--- src/rtl/ecc_sed_pkg.sv ---
`default_nettype none
// ============================================================================
// Module   : ecc_sed_pkg
// Brief    : Shared widths, constants and sizing helpers for the SED encoder.
// Revision : 1.0 - initial release
// ============================================================================
package ecc_sed_pkg;

    localparam int CNT_W = 16;
    localparam logic [CNT_W-1:0] CNT_MAX = {CNT_W{1'b1}};

    function automatic int lane_w(input int data_width, input int num_lanes);
        return data_width / num_lanes;
    endfunction

    function automatic int codeword_w(input int data_width, input int num_lanes);
        return data_width + num_lanes;
    endfunction

endpackage
`default_nettype wire

--- src/rtl/ecc_sed_parity_lane.sv ---
`default_nettype none
// ============================================================================
// Module   : ecc_sed_parity_lane
// Brief    : Combinational odd/even parity over one data lane.
// Revision : 1.0 - initial release
// ============================================================================
module ecc_sed_parity_lane #(
    parameter int LW         = 12,
    parameter bit ODD_PARITY = 1'b1
) (
    input  logic [LW-1:0] lane,
    output logic          parity
);

    assign parity = ODD_PARITY ? ~^lane : ^lane;

endmodule
`default_nettype wire

--- src/rtl/ecc_sed_stream_encoder.sv ---
`default_nettype none
// ============================================================================
// Module   : ecc_sed_stream_encoder
// Brief    : Streaming per-lane SED encoder with skid buffer, parity error
//            injection and saturating output word counter.
// Revision : 1.0 - initial release
// ============================================================================
module ecc_sed_stream_encoder
    import ecc_sed_pkg::*;
#(
    parameter int DATA_WIDTH = 12,
    parameter int NUM_LANES  = 1,
    parameter bit ODD_PARITY = 1'b1
) (
    input  logic                                         clk,
    input  logic                                         rst,
    input  logic                                         data_valid,
    output logic                                         data_ready,
    input  logic [DATA_WIDTH-1:0]                        data,
    output logic                                         enc_valid,
    input  logic                                         enc_ready,
    output logic [codeword_w(DATA_WIDTH, NUM_LANES)-1:0] enc_codeword,
    input  logic                                         inj_req,
    input  logic [NUM_LANES-1:0]                         inj_mask,
    output logic                                         inj_pending,
    input  logic                                         cnt_clr,
    output logic [CNT_W-1:0]                             word_cnt
);

    localparam int LW = lane_w(DATA_WIDTH, NUM_LANES);
    localparam int CW = codeword_w(DATA_WIDTH, NUM_LANES);

    logic [NUM_LANES-1:0] w_lane_parity;
    logic [NUM_LANES-1:0] w_mask_eff;
    logic [NUM_LANES-1:0] w_parity;
    logic [CW-1:0]        w_codeword;
    logic                 w_accept;
    logic                 w_drain;
    logic                 w_inj_apply;

    logic                 r_out_valid;
    logic [CW-1:0]        r_out_cw;
    logic                 r_skid_valid;
    logic [CW-1:0]        r_skid_cw;
    logic                 r_data_ready;
    logic                 r_inj_pending;
    logic [NUM_LANES-1:0] r_inj_mask;
    logic [CNT_W-1:0]     r_word_cnt;

    if (DATA_WIDTH % NUM_LANES != 0) begin : g_width_check
        $error("DATA_WIDTH must be divisible by NUM_LANES");
    end

    for (genvar gi = 0; gi < NUM_LANES; gi++) begin : g_lane
        ecc_sed_parity_lane #(
            .LW         (LW),
            .ODD_PARITY (ODD_PARITY)
        ) u_lane (
            .lane   (data[gi*LW +: LW]),
            .parity (w_lane_parity[gi])
        );
    end

    assign w_accept    = data_valid && r_data_ready;
    assign w_drain     = r_out_valid && enc_ready;
    // A request coincident with an accept applies its own mask directly.
    assign w_inj_apply = w_accept && (inj_req || r_inj_pending);
    assign w_mask_eff  = inj_req ? inj_mask : r_inj_mask;
    assign w_parity    = w_lane_parity ^ (w_inj_apply ? w_mask_eff : {NUM_LANES{1'b0}});
    assign w_codeword  = {w_parity, data};

    // data_ready tracks skid emptiness from a flop, so enc_ready never reaches it.
    always_ff @(posedge clk or negedge rst) begin
        if (!rst) begin
            r_out_valid  <= 1'b0;
            r_out_cw     <= '0;
            r_skid_valid <= 1'b0;
            r_skid_cw    <= '0;
            r_data_ready <= 1'b1;
        end else if (!r_out_valid || w_drain) begin
            if (r_skid_valid) begin
                r_out_cw     <= r_skid_cw;
                r_out_valid  <= 1'b1;
                r_skid_valid <= 1'b0;
                r_data_ready <= 1'b1;
            end else if (w_accept) begin
                r_out_cw    <= w_codeword;
                r_out_valid <= 1'b1;
            end else begin
                r_out_valid <= 1'b0;
            end
        end else if (w_accept) begin
            r_skid_cw    <= w_codeword;
            r_skid_valid <= 1'b1;
            r_data_ready <= 1'b0;
        end
    end

    always_ff @(posedge clk or negedge rst) begin
        if (!rst) begin
            r_inj_pending <= 1'b0;
            r_inj_mask    <= '0;
        end else if (w_accept) begin
            r_inj_pending <= 1'b0;
            r_inj_mask    <= '0;
        end else if (inj_req) begin
            r_inj_pending <= 1'b1;
            r_inj_mask    <= inj_mask;
        end
    end

    always_ff @(posedge clk or negedge rst) begin
        if (!rst) begin
            r_word_cnt <= '0;
        end else if (cnt_clr) begin
            r_word_cnt <= '0;
        end else if (w_drain && (r_word_cnt != CNT_MAX)) begin
            r_word_cnt <= r_word_cnt + 1'b1;
        end
    end

    assign data_ready   = r_data_ready;
    assign enc_valid    = r_out_valid;
    assign enc_codeword = r_out_cw;
    assign inj_pending  = r_inj_pending;
    assign word_cnt     = r_word_cnt;

endmodule
`default_nettype wire

--- config.mk ---
export PLATFORM = ihp-sg13g2
export DESIGN_NAME = ecc_sed_stream_encoder
export DESIGN_NICKNAME = d
export VERILOG_FILES = /design/src/rtl/ecc_sed_pkg.sv /design/src/rtl/ecc_sed_parity_lane.sv /design/src/rtl/ecc_sed_stream_encoder.sv
export SDC_FILE = /design/constraint.sdc
export NUM_CORES = 1
export LEC_CHECK = 0
export BUFFER_PORTS_ARGS = -buffer_cell sg13g2_buf_2
export CELL_PAD_IN_SITES_DETAIL_PLACEMENT = 1
export CELL_PAD_IN_SITES_GLOBAL_PLACEMENT = 2
export CORE_ASPECT_RATIO = 0.5
export CORE_MARGIN = 20
export CORE_UTILIZATION = 39
export CTS_CLUSTER_SIZE = 4
export DETAILED_ROUTE_END_ITERATION = 10
export GPL_ROUTABILITY_DRIVEN = 0
export PLACE_DENSITY = 0.84
export SLEW_MARGIN = 40
export SYNTH_ARGS = -nofsm -noshare
export SYNTH_HDL_FRONTEND = slang
export SYNTH_SLANG_ARGS = --single-unit
--- constraint.sdc ---
create_clock -name clk -period 3.4 [get_ports clk]
set_input_delay 0.51 -clock clk [delete_from_list [all_inputs] [get_ports clk]]
set_output_delay 0.51 -clock clk [all_outputs]
set_load 0.005 [all_outputs]
==> flow_summary_export.csv, run 1 <==
group,metric,value,unit
status,status,"complete, no violations",
sta,post-route-period-util,0.424,
clock_tree,cts_setup_buffers,0,
setup_path,worstSetupPathType,"primary input to flop",
yosys,yosys.cell_count.top_type,"dfrbpq_1",
cells_and_area,final_layout_size_suffix_gt1_frac,0.214,
route,vias_per_cell,5.99,
global_routing,grt.total_usage,0.0548,
sta,setup_viol,0,
pwr,p_leak,316,nW
setup_path,cp_max_fo,8,
sta,drv_fanout,0,
sta,rsz0062_at_grt,"no",
pwr,power.total,1.61,mW
route,drtIter0Drc,59,
sta,fin_skew,0.00172,ns
route,post-route-drc-count,0,
sta,hold_viol,0,
sta,tightestPinTransition,0.270,ns
run,maxCapViolCount,0,
die,initial_utilization,0.415,
die,nWellTaps,0,
yosys,yosys.area.top_type,"dfrbpq_1",
yosys,synth_cells,223,
clock_tree,post_cts_resized,0,
die,io-pin-count,51,
sta,drv_slew,0,
sta,setup-tns-final,0,ns
setup_path,rr_worst_depth,5,
sta,min_period,1.44,ns
yosys,synth_common_cells,"dfrbpq_1 (47), a21oi_1 (24), nand2_1 (21), o21ai_1 (16), nor2b_1 (15)",
setup_path,cp_data_arrival_time,1.48,ns
yosys,ys_warn_count,1,
die,die_area,20700,um^2
yosys,synth_ff_type,"dfrbpq_1",
yosys,ys_ff_latch,47,
clock_tree,cts_max_level,3,
clock_tree,cts.sinks,47,
route,wirelength,7.94,mm
clock_tree,clockBufferDepth,2,
placement,portBuffers,50,
placement,dp_slack,1.77,ns
sta,max-slew-margin-rel,0.892,
sta,setup_slack,1.96,ns
global_routing,grt_pass1_wl,12.7,mm
clock_tree,holdBufCountCts,0,
clock_tree,root_buffer,"buf_8",
die,core-area,9830,um^2
cells_and_area,fin_nets,310,
cells_and_area,syn_to_final_growth,17.7,%
setup_path,required,3.44,ns
cells_and_area,antenna_cells,0,
route,num_vias,1737,
die,rows,18,
setup_path,critPathCaptureType,"flop",
worst_hold_path,holdCritPathClass,"flop to flop",
global_routing,grt-ovfl-total,0,
route,antenna_left,0,
route,routedWlPerCell,27.4,um
yosys,synth-seq-area-share,0.564,
cells_and_area,fillers,649,
yosys,synth_top_area_share,0.564,
global_routing,grt_pass1_vias,1900,
setup_path,start_kind,"primary input",
yosys,synth_nets,242,
yosys,synth_area,4080,um^2
placement,dp_hpwl,6.39,mm
clock_tree,tritoncts,"built",
clock_tree,cts-buffers-inserted,9,
yosys,synthTopCellsByArea,"dfrbpq_1 (56%), mux2_1 (5.8%), a21oi_1 (5.3%)",
global_routing,grt_antenna_before_repair,0,
clock_tree,clk_pin_slew,0.03,ns
pwr,vdd_drop_max,0.00308,V
die,die_width,185,um
yosys,syn_avg_cell_area,18.3,um^2
global_routing,grt_max_degree,9,
worst_hold_path,hold-path-cell-count,2,
sta,fmax,0.694,GHz
die,die_h,112,um
yosys,synth_cell_types,27,
pwr,powerDensity,335,nW/um^2
clock_tree,insertion_delay,0.17,ns
route,firstDrtPassIters,4,
-- path summary, 6_finish.rpt --
check                                   end            start  slack, ns
max                        enc_codeword[11]       data_valid       1.96
min                         enc_codeword[5]  enc_codeword[5]       0.28
max reg2reg                    word_cnt[12]      word_cnt[1]       2.14
min reg2reg                 enc_codeword[5]  enc_codeword[5]       0.28
max in group asynchronous       word_cnt[2]              rst       2.27
min in group asynchronous      r_skid_cw[7]              rst       0.58
-- per-stage QoR --
| stage | hold WS (ns) | utilization | instance area (um^2) | std cells |
|---|---|---|---|---|
| after floorplan | 0.261 | - | 4080 | 223 |
| after global placement | 0.271 | 0.466 | 4580 | 280 |
| after detailed placement | 0.279 | 0.466 | 4580 | 280 |
| after CTS | 0.286 | 0.488 | 4800 | 290 |
| after global routing | 0.310 | 0.488 | 4800 | 290 |
| final | 0.283 | 0.488 | 4800 | 290 |
-- logic make-up after synthesis --
kind of cell           after synthesis  share of synthesized area
AO/OA/AOI/OAI                       42                     0.0956
XOR/XNOR                            19                     0.0676
buffers and inverters               16                     0.0262
flip-flops                          47                      0.564
multiplexers                        13                     0.0578
AND/OR/NAND/NOR                     86                      0.189
-- worst max-delay path, cell delays in order --
cell	delay [ns]
buf_2	0.06
nor2b_1	0.11
o21ai_1	0.25
buf_1	0.21
buf_1	0.19
nand2_1	0.10
o21ai_1	0.05
-- sequential cells by signal, indices dropped and copies added, names as in the netlist --
register	count
r_inj_mask	1
word_cnt	16
inj_pending	1
r_skid_valid	1
data_ready	1
enc_codeword	13
enc_valid	1
r_skid_cw	13
-- per-layer routing --
metal   vias to the layer above  global-route usage  routed length, um
Metal1                      937                   -                  -
Metal2                      789               0.134               4400
Metal3                       11              0.0901               3480
Metal4                        0                   0                 51
Metal5                        -                   0                  0
-- cell type report --
class | instances | area, um^2 | area share
Clock inverter | 1 | 5.44 | 0.00113
Sequential cell | 47 | 2300 | 0.480
Inverter | 6 | 32.7 | 0.00680
Clock buffer | 9 | 212 | 0.0442
Timing Repair Buffer | 67 | 577 | 0.120
Multi-Input combinational cell | 160 | 1670 | 0.348
-- report_power, final --
group | total (mW) | switching [mW] | internal [mW]
clock | 0.329 | 0.134 | 0.195
combinational | 0.248 | 0.117 | 0.130
sequential | 1.03 | 0.0588 | 0.974
-- cell usage in the layout, fill, tap and decap left out, types with 9 or more instances in the layout --
master    Yosys  layout
a21oi_1      24      24
buf_1         9      17
buf_2         1      50
buf_8         0       9
dfrbpq_1     47      47
mux2_1       13      13
nand2_1      21      21
nand3_1       9       9
nor2_1       14      14
nor2b_1      15      15
o21ai_1      16      16
xnor2_1      13      13
No activity file was read; power rests on OpenSTA's default activity.
==> run 2, diff against run 1 <==
- ABC_AREA: default -> 1
- CORE_UTILIZATION: 39 -> 35
- PLACE_DENSITY: 0.84 -> 0.78
- clock period: 3.4 -> 1.45 ns (I/O delays scaled with it)
==> flow_summary_export.csv, run 2 <==
group,metric,value,unit
yosys,yosys.cell_count.top_type,"nand2_1",
clock_tree,root_buffer,"buf_8",
setup_path,cp_num_cells,12,
pwr,p_leak,396,nW
yosys,synth_cells,275,
run,maxCapViolCount,0,
die,rows,20,
setup_path,r2r-start,"word_cnt[0]",
setup_path,start_kind,"flop",
die,die_width,197,um
global_routing,grt_pass1_vias,2206,
setup_path,crit_path_end,"word_cnt[14]",
yosys,synth_cell_types,21,
cells_and_area,fillers,843,
yosys,synth_common_cells,"nand2_1 (62), dfrbpq_1 (47), inv_1 (35), o21ai_1 (25), nor2_1 (21)",
global_routing,use_metal4,0,
route,drtIter0Drc,50,
route,wirelength,8.68,mm
clock_tree,clockBufferDepth,2,
setup_path,cp_top_family,"simple AND/OR/NAND/NOR gates",
sta,setup_viol,0,
global_routing,grt_antenna_before_repair,0,
sta,tightestPinTransition,0.298,ns
global_routing,grt-ovfl-total,0,
die,core-area,11800,um^2
global_routing,grt.total_usage,0.0522,
sta,hold_viol,0,
status,status,"complete, no violations",
cells_and_area,final_common_cell,"nand2_1",
sta,max-slew-margin-rel,0.881,
setup_path,r2r_slack,0.01,ns
pwr,powerDensity,499,nW/um^2
setup_path,rr_worst_depth,12,
yosys,synth_top_area_share,0.535,
clock_tree,cts-buffers-inserted,9,
yosys,syn_avg_cell_area,15.7,um^2
yosys,synth_nets,294,
yosys,synth_ff_type,"dfrbpq_1",
clock_tree,tritoncts,"built",
yosys,synth-seq-area-share,0.535,
setup_path,critPathCaptureType,"flop",
sta,drv_slew,0,
sta,rsz0062_at_grt,"yes",
setup_path,worstSetupPathType,"flop to flop",
setup_path,path_cells,"nand2_2, nor3_2, nand4_1, nor3_2, nand4_1, nor3_2, nand3_1, nand2_2, nand2_2, buf_4, nand2_1, nand2_1",
setup_path,cp_max_fo,6,
setup_path,cp_slowest_cell,"dfrbpq_2",
clock_tree,clk_pin_slew,0.03,ns
route,post-route-drc-count,0,
route,vias_per_cell,5.30,
cells_and_area,final_layout_size_suffix_gt1_frac,0.223,
global_routing,gr-usage-metal2,0.137,
die,die_h,118,um
sta,fin_skew,0.00222,ns
setup_path,worstSetupStartpoint,"word_cnt[0]",
yosys,synthTopCellsByArea,"dfrbpq_1 (54%), nand2_1 (10%), mux2_1 (5.5%)",
yosys,ys_ff_latch,47,
yosys,synth_area,4300,um^2
cells_and_area,mostFrequentLayoutCells,"nand2_1 (56), buf_2 (55), buf_1 (45), dfrbpq_1 (44), inv_1 (34)",
die,die_area,23300,um^2
die,nWellTaps,0,
cells_and_area,antenna_cells,0,
setup_path,regToRegEndpoint,"word_cnt[14]",
clock_tree,cts_max_level,3,
setup_path,required,1.51,ns
setup_path,cp_data_arrival_time,1.50,ns
pwr,vdd_drop_max,0.0177,V
clock_tree,insertion_delay,0.17,ns
setup_path,path_buf_inv,1,
global_routing,top_usage_layer,"Metal2",
route,antenna_left,0,
sta,min_period,1.44,ns
cells_and_area,fin_area,5340,um^2
placement,portBuffers,50,
worst_hold_path,holdCritPathClass,"primary input to async pin",
global_routing,grt_pass1_wl,13.9,mm
route,num_vias,1994,
sta,drv_fanout,0,
sta,post-route-period-util,0.993,
clock_tree,cts.sinks,47,
die,io-pin-count,51,
die,initial_utilization,0.364,
global_routing,grt_max_degree,9,
cells_and_area,largest_register_ffs,16,
cells_and_area,fin_nets,390,
setup_path,max_stage_delay,0.19,ns
yosys,ys_warn_count,1,
placement,dpl-instance-area,4980,um^2
placement,dp_hpwl,6.83,mm
yosys,yosys.area.top_type,"dfrbpq_1",
route,firstDrtPassIters,4,
sta,fmax,0.695,GHz
pwr,power.total,2.66,mW
route,routedWlPerCell,23.1,um
cells_and_area,syn_to_final_growth,24.0,%
global_routing,metal3_usage,0.0791,
[run 2: kinds of logic after synthesis]
kind of cell | synth area share
AOI/OAI and AO/OA | 0.0662
buffers and inverters | 0.0649
xor gates and xnor gates | 0.0405
DFF | 0.535
muxes | 0.0548
and+or+nand+nor | 0.239
[run 2: power by group]
part,switching [mW],internal (mW)
combinational,0.0705,0.0508
clock,0.337,0.505
sequential,0.000381,1.70
total,0.407,2.25
[run 2: worst min path at each step]
| stage | slack [ns] | end |
|---|---|---|
| after CTS | 0.21 | word_cnt[8] |
| after global routing | 0.21 | word_cnt[8] |
| after global placement | 0.28 | r_skid_cw[9] |
| after detailed placement | 0.29 | r_skid_cw[0] |
| after floorplan | 0.27 | r_skid_cw[11] |
| final | 0.22 | word_cnt[8] |
[run 2: area by class of cell]
class | count | area, um^2 | share of cell area
clock buffers | 15 | 256 | 0.0479
clock inverters | 1 | 5.44 | 0.00102
inverters | 35 | 194 | 0.0364
multi-input cells | 182 | 1750 | 0.329
flip-flops and latches | 47 | 2310 | 0.432
repair buffers | 96 | 820 | 0.154
[run 2: stage by stage]
| step | setup slack (ns) | hold slack (ns) | instances | utilization | TNS [ns] |
|---|---|---|---|---|---|
| floorplan | -0.132 | 0.268 | 275 | - | -1.60 |
| detailed placement | -0.0205 | 0.286 | 354 | 0.421 | -0.0961 |
| global placement | 0.0590 | 0.279 | 354 | 0.421 | 0 |
| CTS | -0.0176 | 0.215 | 375 | 0.446 | -0.0825 |
| finish | 0.0104 | 0.223 | 376 | 0.451 | 0 |
| global route | -0.176 | 0.213 | 376 | 0.451 | -2.40 |
[run 2: timing repair]
item / 4_1_cts / 5_1_grt
setup endpoints to repair: 15 / 16
hold buffers: 0 / 0
gates resized for setup: 1 / 11
setup buffers: 5 / 2
pin swaps: 0 / 2
[run 2: layer usage]
layer   share of wire  wire length (um)  up-vias
Metal1              -                 -     1117
Metal2           0.60              5170      873
Metal3           0.40              3500        4
Metal4        0.00092                 8        0
Metal5              0                 0        -
